[src/rtl/pipeline_control.sv]
// Pipeline latch sequencer: per-latch update/flush, PC enable, halt drain FSM
// and a saturating stall-cycle counter.
module pipeline_control #(
  parameter int CNT_W = 16,
  parameter int REG_W = 5
) (
  input  logic             CLK,
  input  logic             nRST,
  input  logic             ihit,
  input  logic             dhit,
  input  logic             mem_dreq,
  input  logic [REG_W-1:0] id_rs,
  input  logic [REG_W-1:0] id_rt,
  input  logic             idex_mem_to_reg,
  input  logic [REG_W-1:0] idex_wr_addr,
  input  logic             mem_redirect,
  input  logic             mem_halt,
  input  logic             wb_halt,
  output logic             pc_en,
  output logic             ifid_update,
  output logic             ifid_flush,
  output logic             idex_update,
  output logic             idex_flush,
  output logic             exmem_update,
  output logic             exmem_flush,
  output logic             memwb_update,
  output logic             memwb_flush,
  output logic             halt,
  output logic [CNT_W-1:0] stall_count
);

  typedef enum logic [1:0] {
    RUN    = 2'd0,
    DRAIN  = 2'd1,
    HALTED = 2'd2
  } state_t;

  state_t           state_r;
  state_t           state_next_s;
  logic             halt_r;
  logic [CNT_W-1:0] stall_count_r;
  logic             dstall_s;
  logic             lduse_s;

  assign dstall_s = mem_dreq & ~dhit;
  assign lduse_s  = idex_mem_to_reg & (idex_wr_addr != {REG_W{1'b0}}) &
                    ((idex_wr_addr == id_rs) | (idex_wr_addr == id_rt));

  // State, sticky halt and stall counter registers.
  always_ff @(posedge CLK or negedge nRST) begin
    if (!nRST) begin
      state_r       <= RUN;
      halt_r        <= 1'b0;
      stall_count_r <= {CNT_W{1'b0}};
    end else begin
      state_r <= state_next_s;
      halt_r  <= halt_r | ((state_r == DRAIN) & wb_halt);
      if ((state_r == RUN) && !pc_en && (stall_count_r != {CNT_W{1'b1}})) begin
        stall_count_r <= stall_count_r + {{(CNT_W-1){1'b0}}, 1'b1};
      end else begin
        stall_count_r <= stall_count_r;
      end
    end
  end

  // Next-state and latch control decode; flush never coexists with update.
  always_comb begin
    state_next_s = state_r;
    pc_en        = 1'b0;
    ifid_update  = 1'b0;
    ifid_flush   = 1'b0;
    idex_update  = 1'b0;
    idex_flush   = 1'b0;
    exmem_update = 1'b0;
    exmem_flush  = 1'b0;
    memwb_update = 1'b0;
    memwb_flush  = 1'b0;
    case (state_r)
      RUN: begin
        if (dstall_s) begin
          // Bubble into WB so the stalled MEM instruction is not committed twice.
          memwb_flush = 1'b1;
        end else if (mem_halt) begin
          ifid_flush   = 1'b1;
          idex_flush   = 1'b1;
          exmem_flush  = 1'b1;
          memwb_update = 1'b1;
          state_next_s = DRAIN;
        end else if (mem_redirect) begin
          pc_en        = 1'b1;
          ifid_flush   = 1'b1;
          idex_flush   = 1'b1;
          exmem_flush  = 1'b1;
          memwb_update = 1'b1;
        end else if (lduse_s) begin
          idex_flush   = 1'b1;
          exmem_update = 1'b1;
          memwb_update = 1'b1;
        end else if (!ihit) begin
          ifid_flush   = 1'b1;
          idex_update  = 1'b1;
          exmem_update = 1'b1;
          memwb_update = 1'b1;
        end else begin
          pc_en        = 1'b1;
          ifid_update  = 1'b1;
          idex_update  = 1'b1;
          exmem_update = 1'b1;
          memwb_update = 1'b1;
        end
      end
      DRAIN: begin
        ifid_flush   = 1'b1;
        idex_flush   = 1'b1;
        exmem_flush  = 1'b1;
        memwb_update = ~wb_halt;
        if (wb_halt) begin
          state_next_s = HALTED;
        end else begin
          state_next_s = DRAIN;
        end
      end
      HALTED: begin
        state_next_s = HALTED;
      end
      default: begin
        state_next_s = RUN;
      end
    endcase
  end

  assign halt        = halt_r;
  assign stall_count = stall_count_r;

endmodule

[config.mk]
export PLATFORM = ihp-sg13g2
export DESIGN_NAME = pipeline_control
export DESIGN_NICKNAME = d
export VERILOG_FILES = /design/src/rtl/pipeline_control.sv
export SDC_FILE = /design/constraint.sdc
export NUM_CORES = 1
export LEC_CHECK = 0
export BUFFER_PORTS_ARGS = -buffer_cell sg13g2_buf_1
export CORE_AREA = 18 18 84 87
export CTS_CLUSTER_DIAMETER = 40
export DETAILED_ROUTE_END_ITERATION = 16
export DIE_AREA = 0 0 102 105
export GPL_TIMING_DRIVEN = 1
export PLACE_DENSITY = 0.84
export REMOVE_ABC_BUFFERS = 1
export SLEW_MARGIN = 20
export SYNTH_ARGS = -nofsm -noshare
export SYNTH_HDL_FRONTEND = slang
export SYNTH_SLANG_ARGS = --single-unit
[constraint.sdc]
create_clock -name CLK -period 1.75 [get_ports CLK]
set_input_delay 0.525 -clock CLK [delete_from_list [all_inputs] [get_ports CLK]]
set_output_delay 0.525 -clock CLK [all_outputs]
set_load 0.02 [all_outputs]
* After elaboration in Yosys (flattened, before gate mapping)
Index checks and enable logic that the tools add are counted.
** Cells by class
- Add/sub/neg operators :: 1
- Multipliers :: 0
- Divide/modulo/power cells :: 0
- Magnitude comparators :: 0
- Eq/ne operators :: 7
- Shifts and indexed selects :: 0
- Multiplexer cells :: 42
- Bitwise gates (word level) :: 8
- Reductions and logical operators :: 6
** Operators with widths (count)
- two-way mux 1 bit :: 34
- adder 16 x 1 -> 16 bit (second input constant) :: 1
- inequality test 16 bit (second input constant) :: 1
- == test 5 bit :: 2
- case mux 1 bit (2 select lines) :: 4
- two-way mux 2 bit :: 3
- case mux 2 bit (3 select lines) :: 1
- nonzero test 5 bit :: 1
- AND 1 bit :: 4
- inequality test 2 bit (second input constant) :: 2
- == test 2 x 1 -> 1 bit (second input constant) :: 1
- == test 2 bit (second input constant) :: 1
- logical AND 1 bit :: 2
- logical NOT 2 bit :: 1
- inverter 1 bit :: 2
- OR 1 bit :: 2
- AND reduction 2 bit :: 1
- logical NOT 1 bit :: 1
** Storage, ports and cells
- Register bits :: 19
- Bits in latches :: 0
- Bits in writable memories :: 0
- Memory bits (read-only) :: 0
- Output and inout bits :: 26
- Memories :: 0

* Logic depth before layout (Yosys ltp)
Gate-level depths: netlist (run 1).
- Word-level depth :: 11
- Mapped depth :: 7

* Worst setup path after synthesis (run 1)
OpenSTA, ideal clock, no wires.
- Path kind :: in2out
- Start :: in idex_wr_addr[0]
- End :: out ifid_update
- Arrival :: 1.309 ns
- Data required time :: 1.225 ns
- Path slack :: -0.084 ns
- Cell stages on the path :: 5
- Buffers on the path :: 0
- Cell sequence :: or4_1 o21ai_1 or2_1 and2_1 and2_1
** Between the ends
- Cells in the longest elaborated chain, start to end :: 8
- Elaborated cells between the ends (all ways) :: 11
- Those cells by class :: 2 x eq/ne; 5 x mux; 3 x bitwise; 1 x reduce/logical
** Ends and longest elaborated chain
- from (decl) :: line 15 : input logic [REG_W-1:0] idex_wr_addr,
- == test 5 bit or nonzero test 5 bit (tied branches) :: line 47, 46
- OR 1 bit or AND 1 bit (tied branches) :: line 47, 46
- AND 1 bit (*) :: line 46 : assign lduse_s = idex_mem_to_reg & (idex_wr_addr != {REG_W{1'b0}}) &
- two-way mux 1 bit (*) :: line 95 : end else if (lduse_s) begin
- two-way mux 1 bit (*) :: line 89 : end else if (mem_redirect) begin
- two-way mux 1 bit (*) :: line 83 : end else if (mem_halt) begin
- two-way mux 1 bit (*) :: line 80 : if (dstall_s) begin
- two-way mux 1 bit (*) :: line 78 : case (state_r)
- to (decl) :: line 20 : output logic ifid_update,
Mark *: on every way between the ends. The rest lies on a longest branch, timed or not.

* Worst setup path in the final report (run 1)
- Start :: in idex_wr_addr[1]
- End :: out ifid_update
Same word-level chain as after synthesis.

==> results_dict.tcl, run 1 <==
set metrics [dict create \
    fmax_mhz 527 \
    grt_max_degree 9 \
    area_growth_pct 41.3 \
    rows 18 \
    r2r_start "stall_count[1]" \
    path_clk_slew_ns 0.05 \
    syn_area_um2 2010 \
    status "complete, but fails checks" \
    fin_hold_ws_ns 0.310 \
    min_period_ns 1.90 \
    clockBufferDepth 2 \
    synth_top_area_frac 0.463 \
    dp_cells 180 \
    drv_slew 0 \
    finalHoldViolCount 0 \
    syn_inst 119 \
    setup_viol 5 \
    worst-path-max-fanout 3 \
    relSlewSlack 0.914 \
    stdcell_area_um2 2840 \
    num-fill-cells 227 \
    start_util 0.449 \
    drive_gt1_frac 0.135 \
    crit_end "ifid_update" \
    finalNetCount 218 \
    grt_pass1_vias 1123 \
    drt_iter0_markers 110 \
    cts_max_level 2 \
    place_congestion 0.560 \
    skew_ns 0.00942 \
    io_pins 50 \
    port_buffers 49 \
    crit_start "idex_wr_addr[1]" \
    vdd_drop_max_mv 2.41 \
    core_area_um2 4470 \
    yosysTopAreaCell "dfrbpq_1" \
    seq_area_um2 931 \
    fin_crit_sh 1.08 \
    placed_area_um2 2470 \
    wl_per_cell_um 25.5 \
    antenna_found_initial 0 \
    multiInputGateArea_um2 1070 \
    die_height_um 105 \
    power_density_nw_per_um2 502 \
    yosys_warnings 1 \
    worstSetupPathType "primary input to primary output" \
    synth_comb_area_leader "simple AND/OR/NAND/NOR gates" \
    numCtsBuffers 5 \
    p_leak_nw 123 \
    yosys.area_share.simple 0.281 \
    yosysSeqAreaShare 0.463 \
    synth_compound_area_frac 0.0587 \
    final_common_cell "buf_1" \
    drt_first_pass_iters 4 \
    arrival_ns 1.37 \
    instances_no_fill 193 \
    rr_worst_depth 7 \
    worst-r2r-setup-slack_ns 0.34 \
    final_util 0.634 \
    violations "negative setup slack" \
    synth_xor_area_frac 0.173 \
    cts_tree "done" \
    rsz0062_at_grt "true" \
    postRouteAntennaNets 0 \
    hpwlAfterDp_um 3850 \
    fp.dieArea_um2 10700 \
    ys_types 25 \
    insertion_delay_ns 0.19 \
    reg2reg_to "stall_count[11]" \
    hold_path_class "flip-flop to flip-flop" \
    worst_pin_slew_ns 0.216 \
    cts_sinks 19 \
    cp.required_ns 1.22 \
    synth_seq_cells 19 \
    antenna-diode-count 0 \
    drv_fanout 0 \
    drc 0 \
    die_w_um 102 \
    ctsHoldBuffers 0 \
    avgSynthCellArea_um2 16.9 \
    wl_um 4920 \
    overflow 0 \
    drv_cap 0 \
    setup_ws_ns -0.148 \
    netlist_top_cells_area "dfrbpq_1, xnor2_1, xor2_1" \
    endpoint_kind "primary output" \
    avgViaCountPerCell 5.99 \
    critPathLaunchType "primary input" \
    nWellTaps 0 \
    synth_mux_area_frac 0.00903 \
    power_mw 1.42 \
    track_usage 0.0674 \
    layout_common_cells "buf_1, dfrbpq_1, xor2_1, xnor2_1, buf_2" \
    grt_pass1_wl_um 7840 \
    num_vias 1156 \
    cts_root_buf "buf_2" \
]
[cells in the mapped netlist, drive strengths merged]
cell	number
dfrbpq	19
xnor2	12
xor2	12
nand4	9
o21ai	9
nand2	7
nand3	7
nor2	7
and2	4
inv	4
nand2b	4
nor3	4
or2	4
and4	3
a21o	2
and3	2
nor2b	2
or4	2
a22oi	1
buf	1
mux2	1
nand3b	1
nor4	1
or3	1
[cell families (layout without fill, tap and decap cells)]
| kind of cell | after synthesis | after routing |
|---|---|---|
| AND/OR/NAND/NOR | 58 | 58 |
| XOR/XNOR | 24 | 24 |
| flip-flops | 19 | 19 |
| AO/OA/AOI/OAI | 12 | 12 |
| buffers and inverters | 5 | 79 |
| multiplexers | 1 | 1 |
[routing by layer]
layer   GRT usage  wire length (um)  vias up
Metal5          0                 0        -
Metal4          0               370        0
Metal3     0.0882              1830       56
Metal2      0.199              2730      518
Metal1          -                 -      582
[where the power goes]
group	total [mW]	switching, mW	internal (mW)
logic	0.491	0.267	0.223
registers	0.782	0.0685	0.714
clock network	0.151	0.0926	0.0586
[per-stage QoR]
step	worst slack (ns)	TNS, ns
6_report	-0.148	-0.615
5_1_grt	-0.219	-0.954
4_1_cts	-0.119	-0.426
3_5_place_dp	-0.199	-0.877
3_3_place_gp	-0.136	-0.581
2_1_floorplan	-0.0841	-0.0841
[critical path: stages]
cell and delay (ns):
buf_16 0.06, or4_1 0.22, o21ai_1 0.15, or2_1 0.13
and2_1 0.10, and2_1 0.11, buf_8 0.08
[state kept, by name, summed over array words and instances (netlist names)]
register     flops
state_r          2
stall_count     16
halt             1
[timing repair]
| action | in CTS | in global routing |
|---|---|---|
| setup endpoints to repair | 5 | 20 |
| pin swaps | 10 | 10 |
| resized for setup | 24 | 7 |
| setup buffers | 7 | 5 |
[area by class of cell]
cell class                      count  share of cell area
Sequential cell                    19               0.328
Inverter                            4             0.00831
Clock inverter                      1             0.00192
Timing Repair Buffer               69               0.269
Clock buffer                        5              0.0160
Multi-Input combinational cell     95               0.377
[worst min-delay path by stage]
stage	startpoint	slack, ns	cells past startpoint	end
2_1_floorplan	state_r[0]	0.29	1	state_r[1]
3_3_place_gp	halt	0.27	1	halt
3_5_place_dp	stall_count[7]	0.29	1	stall_count[7]
4_1_cts	stall_count[7]	0.31	1	stall_count[7]
5_1_grt	stall_count[3]	0.33	1	stall_count[3]
6_report	stall_count[3]	0.31	1	stall_count[3]
Note: power is estimated with default switching activity, not from simulation.
==> run 2, diff against run 1 <==
PLACE_DENSITY = 0.77   (was 0.84)
==> run 2 against run 1 <==
Net effect: the flow still finishes with violations (negative setup slack); clock skew barely moved; largest power group unchanged; sequential share of layout area about the same; register-to-register slack lost 0.05 ns.
==> results_dict.tcl, run 2 (same netlist as run 1, synthesis figures left out) <==
set metrics [dict create \
    io_pins 50 \
    vdd_drop_max_mv 10.7 \
    path_clk_slew_ns 0.05 \
    final_common_cell "buf_1" \
    grt_pass1_vias 1174 \
    relSlewSlack 0.911 \
    drt_first_pass_iters 4 \
    worstSetupPathType "primary input to primary output" \
    antenna-diode-count 0 \
    wl_per_cell_um 25.9 \
    cts_root_buf "buf_2" \
    postRouteAntennaNets 0 \
    grt_max_degree 9 \
    status "complete, but fails checks" \
    start_util 0.449 \
    highest_layer "Metal4" \
    core_area_um2 4470 \
    worst_pin_slew_ns 0.223 \
    wl_um 4930 \
    cp.required_ns 1.22 \
    antenna_found_initial 0 \
    min_period_ns 1.86 \
    die_height_um 105 \
    power_density_nw_per_um2 510 \
    drc 0 \
    drive_gt1_frac 0.163 \
    rr_worst_depth 8 \
    num_vias 1111 \
    die_w_um 102 \
    insertion_delay_ns 0.19 \
    cts_sinks 19 \
    largest_reg_flops 16 \
    arrival_ns 1.34 \
    p_leak_nw 124 \
    power_mw 1.44 \
    ctsHoldBuffers 0 \
    wl_metal3_um 1910 \
    finalHoldViolCount 0 \
    place_congestion 0.538 \
    overflow 0 \
    worstHoldEndpoint "halt" \
    rows 18 \
    fmax_mhz 536 \
    dr_wl_metal4_um 147 \
    finalNetCount 215 \
    skew_ns 0.00950 \
    drv_fanout 0 \
    grt_pass1_wl_um 7610 \
    cts_max_level 2 \
    r2r_start "state_r[0]" \
    avgViaCountPerCell 5.85 \
    worst-r2r-setup-slack_ns 0.29 \
    critPathLaunchType "primary input" \
    drv_slew 0 \
    fin_tns_setup_ns -0.447 \
    endpoint_kind "primary output" \
    layout_common_cells "buf_1, dfrbpq_1, xor2_1, xnor2_1, buf_2" \
    cts_tree "done" \
    reg2reg_to "stall_count[11]" \
    hold_depth 1 \
    setup_viol 5 \
    fin_crit_sh 1.07 \
    drt-metal2-wl_um 2870 \
    rsz0062_at_grt "true" \
    hp-start "halt" \
    hpwlAfterDp_um 3560 \
    fp.dieArea_um2 10700 \
    drt_iter0_markers 108 \
    place_worst_setup_slack_ns -0.190 \
    setup_ws_ns -0.114 \
    track_usage 0.0653 \
    violations "negative setup slack" \
    port_buffers 49 \
    clockBufferDepth 2 \
    nWellTaps 0 \
    hold_path_class "flip-flop to flip-flop" \
    drv_cap 0 \
    area_growth_pct 41.1 \
    worst-path-max-fanout 3 \
    numCtsBuffers 5 \
]
run 2: changes by cell type in the layout (fill, tap and decap cells not counted):
| cell | change |
|---|---|
| buf_16 | -1 |
| buf_2 | +1 |
| buf_1 | -6 |
| nand2_2 | +1 |
| nand2_1 | -1 |
| and2_1 | -1 |
| and2_2 | +1 |
| buf_8 | +3 |
run 2: power breakdown:
part | internal [mW] | switching (mW) | total [mW]
sequential | 0.714 | 0.0693 | 0.783
clock | 0.0586 | 0.0924 | 0.151
combinational | 0.235 | 0.275 | 0.511
total | 1.01 | 0.437 | 1.44
run 2: worst max-delay path by stage:
stage                          from           to  slack [ns]  depth (start not counted)
CTS                 idex_wr_addr[0]  ifid_update       -0.09                          7
global route        idex_wr_addr[1]  ifid_update       -0.17                          8
floorplan           idex_wr_addr[0]  ifid_update       -0.08                          5
detailed placement  idex_wr_addr[2]  ifid_update       -0.19                          8
finish              idex_wr_addr[2]        pc_en       -0.11                          9
global placement    idex_wr_addr[0]  ifid_update       -0.14                          7
run 2: per-stage QoR:
step,cells,hold slack (ns),cell area (um2),util
6_report,190,0.289,2830,0.633
4_1_cts,187,0.292,2690,0.602
2_1_floorplan,118,0.287,2000,-
5_1_grt,190,0.313,2830,0.633
3_5_place_dp,179,0.275,2450,0.547
3_3_place_gp,179,0.275,2450,0.547
run 2: what timing repair did:
item / 4_1_cts / 5_1_grt
pin swaps: 10 / 12
setup endpoints to repair: 5 / 6
setup buffers: 2 / 3
resized for setup: 23 / 15
run 2: final cells by class:
type,count,area [um2]
flip-flops and latches,19,931
repair buffers,66,753
multi-input cells,95,1080
inverters,4,23.6
fillers,227,1640
clock inverters,1,5.44
clock buffers,5,45.4
run 2: metal layers:
layer | up-vias | GRT usage
Metal5 | - | 0
Metal4 | 0 | 0
Metal3 | 22 | 0.0905
Metal2 | 518 | 0.186
Metal1 | 571 | -
run 2: worst max-delay path: stages:
cell and delay [ns]:
buf_8 0.06, xor2_1 0.11, nor3_2 0.10, a22oi_1 0.12, buf_1 0.10, nor3_2 0.07, or2_1 0.12, inv_2 0.05
buf_8 0.08
